[src/rtl/pipe_ctrl_fwd.sv]
// ID-stage decoder, PC adder and EXE-stage forwarding select for the 5-stage pipeline.
// Everything is combinational except a sticky illegal-decode flag kept for debug.
module pipe_ctrl_fwd #(
    parameter int unsigned WORD_LEN     = 32,
    parameter int unsigned REG_ADDR_LEN = 5
) (
    input  logic                    clk,
    input  logic                    rst,
    input  logic [WORD_LEN-1:0]     pc_in,
    input  logic [WORD_LEN-1:0]     pc_add_value,
    output logic [WORD_LEN-1:0]     pc_next,
    input  logic [WORD_LEN-1:0]     instruction,
    output logic                    WB_en,
    output logic                    MEM_read,
    output logic                    MEM_write,
    output logic [2:0]              EXE_function,
    output logic [1:0]              is_br,
    output logic                    immediate,
    input  logic [REG_ADDR_LEN-1:0] EXE_src1,
    input  logic [REG_ADDR_LEN-1:0] EXE_src2,
    input  logic [REG_ADDR_LEN-1:0] EXE_dest,
    input  logic [REG_ADDR_LEN-1:0] MEM_dest,
    input  logic [REG_ADDR_LEN-1:0] WB_dest,
    input  logic                    EXE_MEM_write,
    input  logic                    MEM_WB_en,
    input  logic                    WB_en_in,
    output logic [1:0]              forward_signal_mux_1,
    output logic [1:0]              forward_signal_mux_2_3,
    output logic                    illegal_seen
);

    localparam logic [5:0] OpRtype = 6'b000000;
    localparam logic [5:0] OpAddi  = 6'b001000;
    localparam logic [5:0] OpLw    = 6'b100011;
    localparam logic [5:0] OpSw    = 6'b101011;
    localparam logic [5:0] OpBeq   = 6'b000100;
    localparam logic [5:0] OpBne   = 6'b000101;
    localparam logic [5:0] OpJ     = 6'b000010;

    localparam logic [2:0] AluAdd = 3'b000;
    localparam logic [2:0] AluSub = 3'b001;
    localparam logic [2:0] AluAnd = 3'b010;
    localparam logic [2:0] AluOr  = 3'b011;
    localparam logic [2:0] AluNor = 3'b100;
    localparam logic [2:0] AluXor = 3'b101;
    localparam logic [2:0] AluSlt = 3'b110;

    localparam logic [1:0] FwdRegFile = 2'd0;
    localparam logic [1:0] FwdMem     = 2'd1;
    localparam logic [1:0] FwdWb      = 2'd2;

    logic [5:0] opcode;
    logic [5:0] funct;
    logic       illegal;
    logic       illegal_seen_q;
    logic       illegal_seen_d;

    assign opcode  = instruction[31:26];
    assign funct   = instruction[5:0];
    assign pc_next = pc_in + pc_add_value;

    always_comb begin
        WB_en        = 1'b0;
        MEM_read     = 1'b0;
        MEM_write    = 1'b0;
        EXE_function = AluAdd;
        is_br        = 2'd0;
        immediate    = 1'b0;
        illegal      = 1'b0;
        case (opcode)
            OpRtype: begin
                // The all-zero word is the canonical NOP, not an unknown funct.
                if (instruction != '0) begin
                    WB_en = 1'b1;
                    case (funct)
                        6'b100000: EXE_function = AluAdd;
                        6'b100010: EXE_function = AluSub;
                        6'b100100: EXE_function = AluAnd;
                        6'b100101: EXE_function = AluOr;
                        6'b100111: EXE_function = AluNor;
                        6'b100110: EXE_function = AluXor;
                        6'b101010: EXE_function = AluSlt;
                        default: begin
                            WB_en   = 1'b0;
                            illegal = 1'b1;
                        end
                    endcase
                end
            end
            OpAddi: begin
                WB_en     = 1'b1;
                immediate = 1'b1;
            end
            OpLw: begin
                WB_en     = 1'b1;
                MEM_read  = 1'b1;
                immediate = 1'b1;
            end
            OpSw: begin
                MEM_write = 1'b1;
                immediate = 1'b1;
            end
            OpBeq:   is_br = 2'd2;
            OpBne:   is_br = 2'd3;
            OpJ:     is_br = 2'd1;
            default: illegal = 1'b1;
        endcase
    end

    // MEM is the younger producer, so it wins over WB; r0 is never bypassed.
    always_comb begin
        forward_signal_mux_1 = FwdRegFile;
        if (MEM_WB_en && (MEM_dest != '0) && (MEM_dest == EXE_src1)) begin
            forward_signal_mux_1 = FwdMem;
        end else if (WB_en_in && (WB_dest != '0) && (WB_dest == EXE_src1)) begin
            forward_signal_mux_1 = FwdWb;
        end

        forward_signal_mux_2_3 = FwdRegFile;
        if (MEM_WB_en && (MEM_dest != '0) && (MEM_dest == EXE_src2)) begin
            forward_signal_mux_2_3 = FwdMem;
        end else if (WB_en_in && (WB_dest != '0) && (WB_dest == EXE_src2)) begin
            forward_signal_mux_2_3 = FwdWb;
        end
    end

    assign illegal_seen_d = illegal_seen_q | illegal;

    always_ff @(posedge clk) begin
        if (rst) begin
            illegal_seen_q <= 1'b0;
        end else begin
            illegal_seen_q <= illegal_seen_d;
        end
    end

    assign illegal_seen = illegal_seen_q;

    // Kept on the interface for pipeline compatibility; they do not influence any output.
    logic unused_inputs;
    assign unused_inputs = ^{EXE_dest, EXE_MEM_write};

endmodule

[config.mk]
export PLATFORM = asap7
export DESIGN_NAME = pipe_ctrl_fwd
export DESIGN_NICKNAME = d
export VERILOG_FILES = /design/src/rtl/pipe_ctrl_fwd.sv
export SDC_FILE = /design/constraint.sdc
export NUM_CORES = 1
export LEC_CHECK = 0
export BUFFER_PORTS_ARGS = -buffer_cell BUFx2_ASAP7_75t_R
export CORE_MARGIN = 0.5
export CORE_UTILIZATION = 49
export CORNER = TC
export DETAILED_ROUTE_END_ITERATION = 12
export PLACE_DENSITY = 0.85
export SETUP_SLACK_MARGIN = 5.0
export SYNTH_ARGS = -nofsm -noshare
export SYNTH_HDL_FRONTEND = slang
export SYNTH_SLANG_ARGS = --single-unit
[constraint.sdc]
# times in ps, capacitances in fF
create_clock -name clk -period 318 [get_ports clk]
set_clock_uncertainty 15 [all_clocks]
set_input_delay 0 -clock clk [delete_from_list [all_inputs] [get_ports clk]]
set_output_delay 0 -clock clk [all_outputs]
set_load 1 [all_outputs]
[asap7_excerpts/config.mk]
# Excerpt of asap7/config.mk
# A value set with ?= is a default, which the design's own settings replace.
export DONT_USE_CELLS          = *x1p*_ASAP7* *xp*_ASAP7*
export DONT_USE_CELLS          += SDF* ICG*
export PLACE_DENSITY ?= 0.60
export MIN_ROUTING_LAYER       ?= M2
export MIN_CLK_ROUTING_LAYER   ?= M4
export MAX_ROUTING_LAYER       ?= M7
[asap7_excerpts/tech.lef]
# Excerpt of asap7/lef/asap7_tech_1x_201209.lef
LAYER M1
  TYPE ROUTING ;
  DIRECTION VERTICAL ;
  PITCH 0.036 ;
  WIDTH 0.018 ;
END M1
LAYER M2
  TYPE ROUTING ;
  DIRECTION HORIZONTAL ;
  WIDTH 0.018 ;
  PITCH 0.045 0.036 ;
END M2
LAYER M3
  TYPE ROUTING ;
  DIRECTION VERTICAL ;
  PITCH 0.036 ;
  WIDTH 0.018 ;
END M3
LAYER M4
  TYPE ROUTING ;
  DIRECTION HORIZONTAL ;
  PITCH 0.048 ;
  WIDTH 0.024 ;
END M4
LAYER M5
  TYPE ROUTING ;
  DIRECTION VERTICAL ;
  PITCH 0.048 ;
  WIDTH 0.024 ;
END M5
LAYER M6
  TYPE ROUTING ;
  DIRECTION HORIZONTAL ;
  PITCH 0.064 ;
  WIDTH 0.032 ;
END M6
LAYER M7
  TYPE ROUTING ;
  DIRECTION VERTICAL ;
  PITCH 0.064 ;
  WIDTH 0.032 ;
  TYPE ROUTING ;
  DIRECTION VERTICAL ;
END M7
# Excerpt of asap7/lef/asap7sc7p5t_28_R_1x_220121a.lef
SITE asap7sc7p5t
  CLASS CORE ;
  SIZE 0.054 BY 0.270 ;
END asap7sc7p5t
[asap7_excerpts/setRC.tcl]
# Excerpt of asap7/setRC.tcl
# kohm/um and fF/um, for estimates until the routed wires are extracted.
set_layer_rc -layer M2 -resistance 4.62311E-02 -capacitance 1.84542E-01
set_layer_rc -layer M3 -resistance 3.63251E-02 -capacitance 1.53955E-01
set_layer_rc -layer M4 -resistance 2.03083E-02 -capacitance 1.89434E-01
set_layer_rc -layer M5 -resistance 1.93005E-02 -capacitance 1.71593E-01
set_layer_rc -layer M6 -resistance 1.18619E-02 -capacitance 1.76146E-01
set_layer_rc -layer M7 -resistance 1.25311E-02 -capacitance 1.47030E-01
set_wire_rc -signal -resistance 3.23151E-02 -capacitance 1.73323E-01
set_wire_rc -clock -resistance 5.13971E-02 -capacitance 1.44549E-01
[asap7_excerpts/cells.lib]
/* Excerpt of the cell library that the flow read, with its values unchanged. Cells: for some kinds
   of gate, the type with the most total area after synthesis (run 1). It also covers part of the
   worst setup path after synthesis (run 1). Some of that path's arcs have their delay table, with
   only the index points near the path's slews and loads. Of an arc's conditions, only those that
   set its delay on the path are kept. Units and nominal conditions, the same in each file, are
   given once. Other cells, attributes and tables are omitted. */
/* asap7/lib/NLDM/asap7sc7p5t_AO_RVT_TT_nldm_211120.lib.gz */
library (asap7sc7p5t_AO_RVT_TT_nldm_211120) {
  delay_model : table_lookup;
  capacitive_load_unit (1,ff);
  leakage_power_unit : "1pW";
  time_unit : "1ps";
  voltage_unit : "1V";
  nom_temperature : 25;
  nom_voltage : 0.7;
  operating_conditions (PVT_0P7V_25C) {
    process : 1;
    temperature : 25;
    voltage : 0.7;
  }
  lu_table_template (delay_template_7x7_x1) {
    variable_1 : input_net_transition;
    variable_2 : total_output_net_capacitance;
  }
  cell (AO21x1_ASAP7_75t_R) {
    area : 0.08748;
    leakage_power () {
      value : 121.333;
    }
    pin (Y) {
      direction : output;
      function : "(A1 * A2) + (B)";
    }
    pin (A1) {
      direction : input;
      capacitance : 0.556025;
    }
    pin (A2) {
      direction : input;
      capacitance : 0.57002;
    }
    pin (B) {
      direction : input;
      capacitance : 0.570737;
    }
  }
  cell (AO21x2_ASAP7_75t_R) {
    area : 0.10206;
    pin (Y) {
      direction : output;
      function : "(A1 * A2) + (B)";
      timing () {
        related_pin : "A2";
        timing_sense : positive_unate;
        timing_type : combinational;
        cell_fall (delay_template_7x7_x1) {
          index_1 ("5, 10, 20, 40, 80");
          index_2 ("1.44, 2.88");
          values ( \
            "23.5354, 26.9824", \
            "24.9563, 28.4278", \
            "28.0026, 31.4617", \
            "33.9511, 37.398", \
            "42.598, 46.2892" \
          );
        }
      }
    }
    pin (A1) {
      direction : input;
      capacitance : 0.556339;
    }
    pin (A2) {
      direction : input;
      capacitance : 0.5718;
    }
    pin (B) {
      direction : input;
      capacitance : 0.572446;
    }
  }
  cell (AO221x1_ASAP7_75t_R) {
    area : 0.1458;
    pin (Y) {
      direction : output;
      function : "(A1 * A2) + (B1 * B2) + (C)";
      timing () {
        related_pin : "B1";
        timing_sense : positive_unate;
        timing_type : combinational;
        when : "(A1 * !A2 * B2 * !C)";
        cell_fall (delay_template_7x7_x1) {
          index_1 ("5, 10, 20, 40");
          index_2 ("0.72, 1.44, 2.88");
          values ( \
            "26.8855, 30.4785, 36.3988", \
            "28.1389, 31.7204, 37.649", \
            "30.8034, 34.3809, 40.309", \
            "36.5942, 40.2273, 46.1038" \
          );
        }
      }
      timing () {
        related_pin : "B2";
        timing_sense : positive_unate;
        timing_type : combinational;
        when : "(A1 * !A2 * B1 * !C)";
        cell_fall (delay_template_7x7_x1) {
          index_1 ("10, 20");
          index_2 ("0.72, 1.44, 2.88");
          values ( \
            "28.7274, 32.323, 38.2752", \
            "31.5795, 35.1808, 41.1322" \
          );
        }
      }
    }
    pin (A1) {
      direction : input;
      capacitance : 0.47191;
    }
    pin (A2) {
      direction : input;
      capacitance : 0.437606;
    }
    pin (B1) {
      direction : input;
      capacitance : 0.517836;
    }
    pin (B2) {
      direction : input;
      capacitance : 0.484954;
    }
    pin (C) {
      direction : input;
      capacitance : 0.481658;
    }
  }
  cell (AO222x2_ASAP7_75t_R) {
    area : 0.17496;
    pin (Y) {
      direction : output;
      function : "(A1 * A2) + (B1 * B2) + (C1 * C2)";
      timing () {
        related_pin : "A2";
        timing_sense : positive_unate;
        timing_type : combinational;
        when : "(A1 * B1 * !B2 * C1 * !C2)";
        cell_fall (delay_template_7x7_x1) {
          index_1 ("5, 10");
          index_2 ("1.44, 2.88");
          values ( \
            "43.5542, 47.9791", \
            "44.8763, 49.3274" \
          );
        }
      }
    }
    pin (A1) {
      direction : input;
      capacitance : 0.547959;
    }
    pin (A2) {
      direction : input;
      capacitance : 0.514666;
    }
    pin (B1) {
      direction : input;
      capacitance : 0.544398;
    }
    pin (B2) {
      direction : input;
      capacitance : 0.499046;
    }
    pin (C1) {
      direction : input;
      capacitance : 0.589144;
    }
    pin (C2) {
      direction : input;
      capacitance : 0.545787;
    }
  }
}
/* asap7/lib/NLDM/asap7sc7p5t_OA_RVT_TT_nldm_211120.lib.gz */
library (asap7sc7p5t_OA_RVT_TT_nldm_211120) {
  lu_table_template (delay_template_7x7_x1) {
    variable_1 : input_net_transition;
    variable_2 : total_output_net_capacitance;
  }
  cell (OA211x2_ASAP7_75t_R) {
    area : 0.11664;
    pin (Y) {
      direction : output;
      function : "(A1 * B * C) + (A2 * B * C)";
      timing () {
        related_pin : "B";
        timing_sense : positive_unate;
        timing_type : combinational;
        when : "(A1 * A2 * C)";
        cell_fall (delay_template_7x7_x1) {
          index_1 ("5, 10, 20");
          index_2 ("1.44, 2.88, 5.76");
          values ( \
            "35.09, 39.0991, 45.5272", \
            "36.8354, 40.8781, 47.2683", \
            "40.1358, 44.159, 50.5925" \
          );
        }
      }
    }
    pin (A1) {
      direction : input;
      capacitance : 0.488092;
    }
    pin (A2) {
      direction : input;
      capacitance : 0.516908;
    }
    pin (B) {
      direction : input;
      capacitance : 0.393812;
    }
    pin (C) {
      direction : input;
      capacitance : 0.404454;
    }
  }
}
/* asap7/lib/NLDM/asap7sc7p5t_SIMPLE_RVT_TT_nldm_211120.lib.gz */
library (asap7sc7p5t_SIMPLE_RVT_TT_nldm_211120) {
  lu_table_template (delay_template_7x7_x1) {
    variable_1 : input_net_transition;
    variable_2 : total_output_net_capacitance;
  }
  cell (AND2x2_ASAP7_75t_R) {
    area : 0.08748;
    leakage_power () {
      value : 149.786;
    }
    pin (Y) {
      direction : output;
      function : "(A * B)";
    }
    pin (A) {
      direction : input;
      capacitance : 0.483326;
    }
    pin (B) {
      direction : input;
      capacitance : 0.526322;
    }
  }
  cell (MAJx2_ASAP7_75t_R) {
    area : 0.13122;
    leakage_power () {
      value : 196.641;
    }
    pin (Y) {
      direction : output;
      function : "(A * B) + (A * C) + (B * C)";
    }
    pin (A) {
      direction : input;
      capacitance : 0.597618;
    }
    pin (B) {
      direction : input;
      capacitance : 1.12771;
    }
    pin (C) {
      direction : input;
      capacitance : 0.95901;
    }
  }
  cell (XOR2x2_ASAP7_75t_R) {
    area : 0.16038;
    leakage_power () {
      value : 239.295;
    }
    pin (Y) {
      direction : output;
      function : "(A * !B) + (!A * B)";
      timing () {
        related_pin : "B";
        timing_sense : negative_unate;
        timing_type : combinational;
        when : "A";
        cell_rise (delay_template_7x7_x1) {
          index_1 ("10, 20");
          index_2 ("1.44, 2.88, 5.76");
          values ( \
            "34.2749, 38.0655, 44.5554", \
            "37.7394, 41.5295, 48.0387" \
          );
        }
      }
    }
    pin (A) {
      direction : input;
      capacitance : 0.920837;
    }
    pin (B) {
      direction : input;
      capacitance : 0.972031;
    }
  }
}
## Use of the excerpt's cells after synthesis (run 1)

Cells by type:

| cell type | count | area of all instances (um2) |
|---|---|---|
| XOR2x2 | 49 | 7.859 |
| AND2x2 | 62 | 5.424 |
| MAJx2 | 26 | 3.412 |
| AO21x1 | 34 | 2.974 |
| AO221x1 | 12 | 1.750 |
| OA211x2 | 4 | 0.467 |
| AO21x2 | 2 | 0.204 |
| AO222x2 | 1 | 0.175 |
| other types (28) | 174 | 19.683 |
| total | 364 | 41.947 |

## Worst setup path after synthesis (run 1), arc by arc

No wires, ideal clock.

| start of the path | value |
|---|---|
| path type | input-to-output |
| input arrival | 0.0 ps |

Arc by arc:

| cell type | arc | edge in and out | slew at the input (ps) | output load (fF) | cell delay (ps) |
|---|---|---|---|---|---|
| AO222x2 | A2->Y | fall->fall | 0.0 | 0.39 | 39.0 |
| OA211x2 | B->Y | fall->fall | 12.0 | 2.51 | 40.5 |
| AO21x2 | A2->Y | fall->fall | 19.3 | 2.82 | 31.1 |
| AO221x1 | B2->Y | fall->fall | 16.0 | 2.08 | 36.7 |
| AO21x2 | A2->Y | fall->fall | 21.2 | 2.58 | 31.1 |
| AO221x1 | B1->Y | fall->fall | 15.2 | 0.96 | 30.7 |
| XOR2x2 | B->Y | fall->rise | 13.9 | 1.00 | 34.5 |

| end of the path | value |
|---|---|
| arrival | 243.6 ps |
| data required time | 303.0 ps |
| path slack | 59.4 ps |

==> results of run 1 <==
routing by layer:
metal,vias to the layer above,share of wire,track usage
M7,-,0,0
M4,98,0.097,0.0319
M1,1661,-,-
M5,0,0.048,0.0169
M2,2107,0.33,0.224
M3,263,0.52,0.264
M6,0,0,0
cells by family (layout without fill, tap and decap cells):
kind of cell,after synthesis,count (layout)
buffers and inverters,22,191
AOI/OAI and AO/OA,92,92
adders and majority gates,27,27
and+or+nand+nor,141,141
DFF,1,1
xor gates and xnor gates,81,81
area by class of cell:
type,instances,area share
multi-input combinational,341,0.722
timing repair buffer,170,0.221
tap,68,0.0352
inverter,21,0.0163
sequential,1,0.00518
critical path: stages:
cell	delay, ps
BUFx2	23
AO222x2	45
OA211x2	41
AO21x2	30
AO221x1	35
AO21x2	32
AO221x1	32
XOR2x2	33
BUFx2	18
power by group through the flow:
stage | clock (W) | combinational [W] | sequential [W]
floorplan | 0 | 0.000167 | 0.00000408
global placement | 0 | 0.000248 | 0.00000409
detailed placement | 0 | 0.000251 | 0.00000410
CTS | 0 | 0.000251 | 0.00000410
global route | 0 | 0.000262 | 0.00000411
finish | 0 | 0.000252 | 0.00000409
metrics by stage:
step                      std cells  utilization  hold slack [ps]  power (W)
final                           601        0.668             15.4   0.000256
after global routing            601        0.668             16.3   0.000266
after CTS                       599        0.666             15.8   0.000255
after detailed placement        598        0.665           -0.323   0.000255
after global placement          598        0.665           -0.998   0.000252
after floorplan                 364            -            -17.6   0.000171
path summary, 6_finish.rpt:
path | to | slack, ps
hold / removal | illegal_seen | 15
setup reg to reg | illegal_seen | 201
hold reg to reg | illegal_seen | 63
setup / recovery | pc_next[25] | 12
synth_stat cells (2+ instances only):
library cell,instances,area share
OR5x1,4,0.011
OA22x2,3,0.010
OR3x1,5,0.010
AO21x1,34,0.071
XNOR2x2,32,0.12
AOI21x1,8,0.022
INVx1,21,0.022
AO21x2,2,0.0049
OR2x2,4,0.0083
NOR2x1,14,0.029
NAND2x1,11,0.023
AND2x2,62,0.13
AOI211x1,4,0.017
AO31x2,2,0.011
OA211x2,4,0.011
OA21x2,9,0.022
MAJx2,26,0.081
AND5x1,3,0.0083
AO211x2,3,0.017
AND3x1,18,0.038
OAI21x1,2,0.0056
AOI22x1,3,0.010
OR4x1,8,0.019
AO221x1,12,0.042
XOR2x2,49,0.19
AND4x1,11,0.027
timing repair:
| action | CTS | global route |
|---|---|---|
| endpoints found under the hold margin | 1 | 0 |
| endpoints found under the setup margin | 0 | 1 |
| setup buffers | 0 | 2 |
| hold buffers | 1 | 0 |
==> metrics.md, run 1 <==
| Metric | Value |
|---|---|
| WS Path Type | primary input to primary output |
| Sw Share | 0.406 |
| Number of vias per cell | just under 7 |
| DRT antenna net count | 0 |
| Drt wl/cell | roughly 1.7 um |
| Reg clk slew, reported paths | approximately 0.10 ps |
| Mapped cell area | roughly 42 um2 |
| Dpl ws | about 10 ps |
| Input/output buffers | between 150 and 200 |
| Post-DP HPWL | 927 um |
| Worst Path Arrival | 291 ps |
| Total GRT Usage | 0.113 |
| GP Congestion | around 0.58 |
| Die width | a little over 10 um |
| Die area | ~110 um2 |
| Max-cap violation count | 0 |
| Drt initial violations | between 40 and 50 |
| RSZ-0062 raised after global routing | false |
| M2 WL | about 330 um |
| Setup TNS | 0 ps |
| Vias in the first global route | a little over 4000 |
| DR WL M3 | approximately 520 um |
| Synth unique cells | 36 |
| Pleak | 44.8 nW |
| Worst vdd ir | roughly 1.3 mV |
| Via count | between 4000 and 5000 |
| Worst-margin pin slew | ~51 ps |
| Cell Rows | 34 |
| Global-route wire length before repair | about 1.6 mm |
| Sequential power share | 0.016 |
| Period utilisation layout | 0.962 |
| Commonest non-fill, non-tap cell in the layout | BUFx2 |
| Nets | around 660 |
| Flops & latches, synth | 1 |
| Crit. End Element | primary output |
| Largest family of logic cells by synthesized area | XOR/XNOR gates |
| Comb power frac | 0.984 |
| Simple-Gate Fraction of Synth Area | 0.307 |
| Syn_nets | a little under 500 |
| Drc violations | 0 |
| Final Max Slew Viols | 0 |
| Complex-gate fraction of the synthesized area | 0.266 |
| Area share of fa/ha/maj cells after synthesis | 0.0862 |
| Required time of the worst setup path | just over 300 ps |
| Multi-input gate area | roughly 41 um2 |
| Fin crit period | between 300 and 400 ps |
| Dpl cell area | between 50 and 60 um2 |
| Most frequent cells in the layout | 166 x BUFx2, 62 x AND2x2, 49 x XOR2x2, 34 x AO21x1, 32 x XNOR2x2 |
| Cells after Synth | between 300 and 400 |
| DR pass1 iterations | 4 |
| Post-synthesis sequential area ratio | 0.00695 |
| Power density over cell area | 4550 nW/um2 |
| Min setup slack post-route | 12.0 ps |
| Syn Area/Cell | about 0.12 um2 |
| CP max FO | 6 |
| Top Ports | 172 |
| CP startpoint | pc_add_value[2] |
| Reg2Reg Depth | 2 |
| Syn. warnings | 1 |
| Slew HR | 0.841 |
| FILL cells | ~480 |
| WL final | 1.00 mm |
| Sw Pwr | approximately 0.00010 W |
| Layout overhead on the synthesized area | 34.2% |
| Worst setup SP type | primary input |
| Post-CTS Resized | 0 |
| Status | complete, no violations |
| Hold Startpoint | rst |
| Synth Flop Type | DFFHQNx1 |
| Diodes inserted | 0 |
| Ys async rst share | 0 |
| Register area | 0.292 um2 |
| Ratio of cells with drive above 1 in the final layout | 0.692 |
| Largest net degree at the start of global routing | 8 |
| Hold depth | 3 |
| Die span in y | between 10 and 15 um |
| Max reg flops | 1 |
| Area of the core | between 80 and 90 um2 |
| Clock Latency Late Sink | 0.03 ps |
| Setup Viol. Count Final | 0 |
| Clock power frac | 0 |
| Finished layout cell area | about 56 um2 |
| Final hold viol count | 0 |
| Max frequency | roughly 3.3 GHz |
| Global route overflow | 0 |
| Starting Density | 0.498 |
| P_int | ~0.00015 W |
| Reg-to-reg startpoint | illegal_seen |
| WL M4 | slightly below 100 um |
| Min-delay worst type | primary input to flop |
| Post-synthesis xor/xnor area fraction | 0.310 |
Power figures use the tool's default switching activity.
==> run 2, diff against run 1 <==
CAP_MARGIN = 20   (was unset)
REMOVE_ABC_BUFFERS = 1   (was unset)
==> run 2 against run 1 <==
Against the previous run:
- sequential share of layout area hardly changed
- cell count is 0.17% lower
- critical path type unchanged
- combinational power hardly changed
- utilization is 0.086 points lower
- setup slack worse by 1.5 ps
- largest power group unchanged
- hold slack worse by 15 ps
==> metrics.md, run 2 (same netlist as run 1, synthesis figures left out) <==
| Metric | Value |
|---|---|
| Status | complete, no violations |
| Input/output buffers | 165 |
| Worst Path Arrival | just under 300 ps |
| Die span in y | roughly 10 um |
| Setup Viol. Count Final | 0 |
| Commonest non-fill, non-tap cell in the layout | BUFx2 |
| Most frequent cells in the layout | 165 x BUFx2, 62 x AND2x2, 49 x XOR2x2, 34 x AO21x1, 32 x XNOR2x2 |
| M2 WL | ~310 um |
| Largest net degree at the start of global routing | 8 |
| DR pass1 iterations | 2 |
| Layout overhead on the synthesized area | 34.0% |
| Cell Rows | 34 |
| Top Ports | 172 |
| Via count | between 4000 and 5000 |
| Crit. End Element | primary output |
| Worst setup SP type | primary input |
| Setup TNS | 0 ps |
| Worst-margin pin slew | about 53 ps |
| Global route overflow | 0 |
| Register area | 0.292 um2 |
| Drt initial violations | 56 |
| FILL cells | a little under 500 |
| Hold depth | 2 |
| Period utilisation layout | 0.967 |
| Diodes inserted | 0 |
| Total GRT Usage | 0.110 |
| WS Path Type | primary input to primary output |
| Dpl cells | between 500 and 600 |
| Max reg flops | 1 |
| Nets | between 600 and 700 |
| Final Max Slew Viols | 0 |
| Global-route wire length before repair | between 1.5 and 2 mm |
| DR WL M3 | roughly 500 um |
| Post-DP HPWL | around 920 um |
| Reg2Reg Depth | 2 |
| GP Congestion | ~0.58 |
| Max-cap violation count | 0 |
| Multi-input gate area | approximately 40 um2 |
| Area of the core | between 80 and 90 um2 |
| Drt wl/cell | 1.64 um |
| DRT antenna net count | 0 |
| Starting Density | 0.498 |
| Max frequency | about 3.3 GHz |
| Vias in the first global route | 3900 |
| Worst vdd ir | between 1 and 1.5 mV |
| Ratio of cells with drive above 1 in the final layout | 0.692 |
| Power density over cell area | between 4000 and 5000 nW/um2 |
| WL final | roughly 990 um |
| CP max FO | 6 |
| Number of vias per cell | approximately 6.8 |
| Die width | around 10 um |
| Pleak | roughly 45 nW |
| Required time of the worst setup path | 303 ps |
| Slew HR | 0.835 |
| Clock Latency Late Sink | roughly 0.040 ps |
| Final hold viol count | 0 |
| Min-delay worst type | primary input to flop |
| Fin crit period | 308 ps |
| RSZ-0062 raised after global routing | false |
| Reg clk slew, reported paths | roughly 0.13 ps |
| Drc violations | 0 |
| Non-filler cells, final | 600 |
| WL M4 | 119 um |
| Die area | ~110 um2 |
run 2: changes by cell type in the layout (fill, tap and decap cells not counted), sizes merged:
cell  previous run  this run
BUF            170       169
run 2: final timing paths:
path         slack, ps       startpoint      endpoint
min reg2reg         63     illegal_seen  illegal_seen
min                0.2              rst  illegal_seen
max reg2reg        201     illegal_seen  illegal_seen
max                 10  pc_add_value[2]   pc_next[25]
run 2: layer usage:
layer | up-vias | GRT usage | part of all wire
M7 | - | 0 | 0
M6 | 0 | 0 | 0
M5 | 0 | 0.0145 | 0.039
M4 | 91 | 0.0399 | 0.12
M3 | 271 | 0.253 | 0.52
M2 | 2047 | 0.218 | 0.32
M1 | 1659 | - | -
run 2: layout make-up:
| class | instances | share of cell area |
|---|---|---|
| Tap cell | 68 | 0.0353 |
| Multi-Input combinational cell | 341 | 0.723 |
| Inverter | 21 | 0.0163 |
| Timing Repair Buffer | 169 | 0.220 |
| Sequential cell | 1 | 0.00519 |
run 2: what timing repair did:
action,in CTS,in global routing
setup buffers,0,2
hold buffers,0,0
endpoints found under the setup margin,0,1
resized for setup,0,0
run 2: through the flow:
step | hold slack, ps | utilization | setup slack, ps | area, um2 | total power, W
finish | 0.184 | 0.667 | 10.4 | 56.2 | 0.000256
global route | 1.79 | 0.667 | 5.70 | 56.2 | 0.000266
floorplan | -17.6 | - | 59.4 | 41.9 | 0.000170
global placement | -0.318 | 0.665 | 12.0 | 56.0 | 0.000252
detailed placement | 0.342 | 0.665 | 10.2 | 56.0 | 0.000254
CTS | 0.489 | 0.665 | 10.2 | 56.0 | 0.000255
run 2: power breakdown:
group | internal (W) | leakage, nW | switching, W | total (W)
clock network | 0 | 0 | 0 | 0
registers | 0.00000396 | 0.230 | 0.000000136 | 0.00000410
logic | 0.000148 | 44.5 | 0.000103 | 0.000252
run 2: critical path: stages:
cell and delay, ps:
BUFx2 23, AO222x2 44, OA211x2 42, AO21x2 28
AO221x1 36, AO21x2 34, AO221x1 32, XOR2x2 34
BUFx2 18
==> run 3, diff against run 2 <==
CORE_UTILIZATION = 25   (was 49)
PLACE_DENSITY = 0.5   (was 0.85)
==> run 3 against run 2 <==
Against the previous run:
- highest routed layer unchanged
- utilization down 32 points
- die area up 85%
- via count grew 0.37%
- routed wire length grew 13%
- total power is 1.5% higher
- register-to-register slack about the same
- flip-flop and latch count is the same
==> metrics.md, run 3 (same netlist as run 1, synthesis figures left out) <==
| Metric | Value |
|---|---|
| Largest net degree at the start of global routing | 8 |
| Finished layout cell area | between 50 and 60 um2 |
| Required time of the worst setup path | 303 ps |
| Die span in y | 14.0 um |
| Power density over cell area | roughly 4500 nW/um2 |
| GP Congestion | between 0.5 and 0.6 |
| Dpl cell area | between 50 and 60 um2 |
| DR WL M3 | roughly 500 um |
| Starting Density | 0.256 |
| WS Path Type | primary input to primary output |
| DRT antenna net count | 0 |
| Hold Startpoint | rst |
| Setup Viol. Count Final | 0 |
| Crit-path cells | BUFx2, AO222x2, OA211x2, AO21x2, AO221x1, AO21x2, AO221x1, XOR2x2, BUFx2 |
| Die width | roughly 14 um |
| Ratio of cells with drive above 1 in the final layout | 0.695 |
| Commonest non-fill, non-tap cell in the layout | BUFx2 |
| Global route overflow | 0 |
| Pleak | approximately 45 nW |
| Crit. End Element | primary output |
| Number of vias per cell | roughly 6.5 |
| Drc violations | 0 |
| Global-route wire length before repair | between 1.5 and 2 mm |
| RSZ-0062 raised after global routing | false |
| Crit-path slowest cell | AO222x2 |
| Sequential power share | 0.016 |
| Die area | between 150 and 200 um2 |
| Reg-to-reg startpoint | illegal_seen |
| Post-CTS Resized | 0 |
| Non-filler cells, final | ~630 |
| Slowest stage delay, CP | around 43 ps |
| Drt wl/cell | about 1.8 um |
| Top Ports | between 150 and 200 |
| Max reg flops | 1 |
| Worst setup SP type | primary input |
| Final hold viol count | 0 |
| Cell Rows | 47 |
| Clock Latency Late Sink | roughly 0.04 ps |
| FILL cells | 867 |
| P_int | ~0.00015 W |
| Total GRT Usage | 0.0661 |
| Input/output buffers | 165 |
| Drt initial violations | 106 |
| CP max FO | 5 |
| M2 WL | around 430 um |
| Sw Share | 0.408 |
| Min-delay worst type | primary input to flop |
| Slew HR | 0.851 |
| Sw Pwr | about 0.00011 W |
| Reg clk slew, reported paths | between 0.1 and 0.15 ps |
| Via count | around 4000 |
| Fin crit period | 303 ps |
| Dpl cells | ~630 |
| Nets | ~670 |
| FF-to-FF setup slack | approximately 200 ps |
| Util after Layout | 0.350 |
| Layout overhead on the synthesized area | 36.8% |
| Clock power frac | 0 |
| Setup TNS | 0 ps |
| WL M4 | ~100 um |
| Tot Pwr | ~0.00026 W |
| Comb power frac | 0.984 |
| Diodes inserted | 0 |
| Area of the core | around 160 um2 |
| Most frequent cells in the layout | 166 x BUFx2, 62 x AND2x2, 49 x XOR2x2, 34 x AO21x1, 32 x XNOR2x2 |
| Post-DP HPWL | 1.03 mm |
| Period utilisation layout | 0.953 |
| Status | complete, no violations |
| Worst-margin pin slew | roughly 48 ps |
| Worst vdd ir | 0.549 mV |
| Vias in the first global route | 4077 |
| WL final | 1.12 mm |
| Max frequency | around 3.3 GHz |
| Max-cap violation count | 0 |
| Worst Path Arrival | 288 ps |
| CP startpoint | pc_in[2] |
| Final Max Slew Viols | 0 |
| DR pass1 iterations | 4 |
==> run 3: changes by cell type in the layout (fill, tap and decap cells not counted), sizes merged <==
| cell | delta |
|---|---|
| BUF | +5 |
==> run 3: metal layers <==
layer / part of all wire / track usage / vias to the layer above
M4: 0.091 / 0.0196 / 97
M3: 0.46 / 0.132 / 256
M6: 0 / 0 / 0
M7: 0 / 0 / -
M1: - / - / 1669
M2: 0.38 / 0.146 / 2061
M5: 0.069 / 0.0219 / 0
==> run 3: timing repair <==
| action | 4_1_cts | 5_1_grt |
|---|---|---|
| hold buffers | 1 | 0 |
| endpoints found under the setup margin | 0 | 2 |
| hold endpoints to repair | 1 | 0 |
| setup buffers | 0 | 5 |
==> run 3: final timing paths <==
| path | endpoint | cells after the start |
|---|---|---|
| worst max-delay path | pc_next[25] | 9 |
| worst min-delay path | illegal_seen | 3 |
| worst max register to register | illegal_seen | 2 |
| worst min register to register | illegal_seen | 2 |
==> run 3: per-stage QoR <==
stage                     setup slack [ps]  hold slack, ps
final                                 14.8            14.9
after CTS                             8.38            15.3
after global routing                  5.30            15.7
after detailed placement              8.36          -0.716
after global placement                10.4          -0.731
after floorplan                       59.4           -17.6
==> run 3: worst max-delay path, delay by kind of cell <==
family | cells | cell delay [ps]
xor gates and xnor gates | 1 | 34
buffers and inverters | 2 | 40
AOI/OAI and AO/OA | 6 | 213
==> run 3: cell type report <==
cell class / instances / area [um2] / area share
Timing Repair Buffer: 174 / 12.8 / 0.223
Tap cell: 94 / 2.74 / 0.0478
Multi-Input combinational cell: 341 / 40.6 / 0.708
Sequential cell: 1 / 0.292 / 0.00508
Inverter: 21 / 0.919 / 0.0160
==> run 3: power by group through the flow <==
stage	sequential, W	clock [W]	combinational (W)
2_1_floorplan	0.00000408	0	0.000166
3_3_place_gp	0.00000411	0	0.000253
3_5_place_dp	0.00000412	0	0.000253
4_1_cts	0.00000412	0	0.000254
5_1_grt	0.00000413	0	0.000267
6_report	0.00000412	0	0.000255
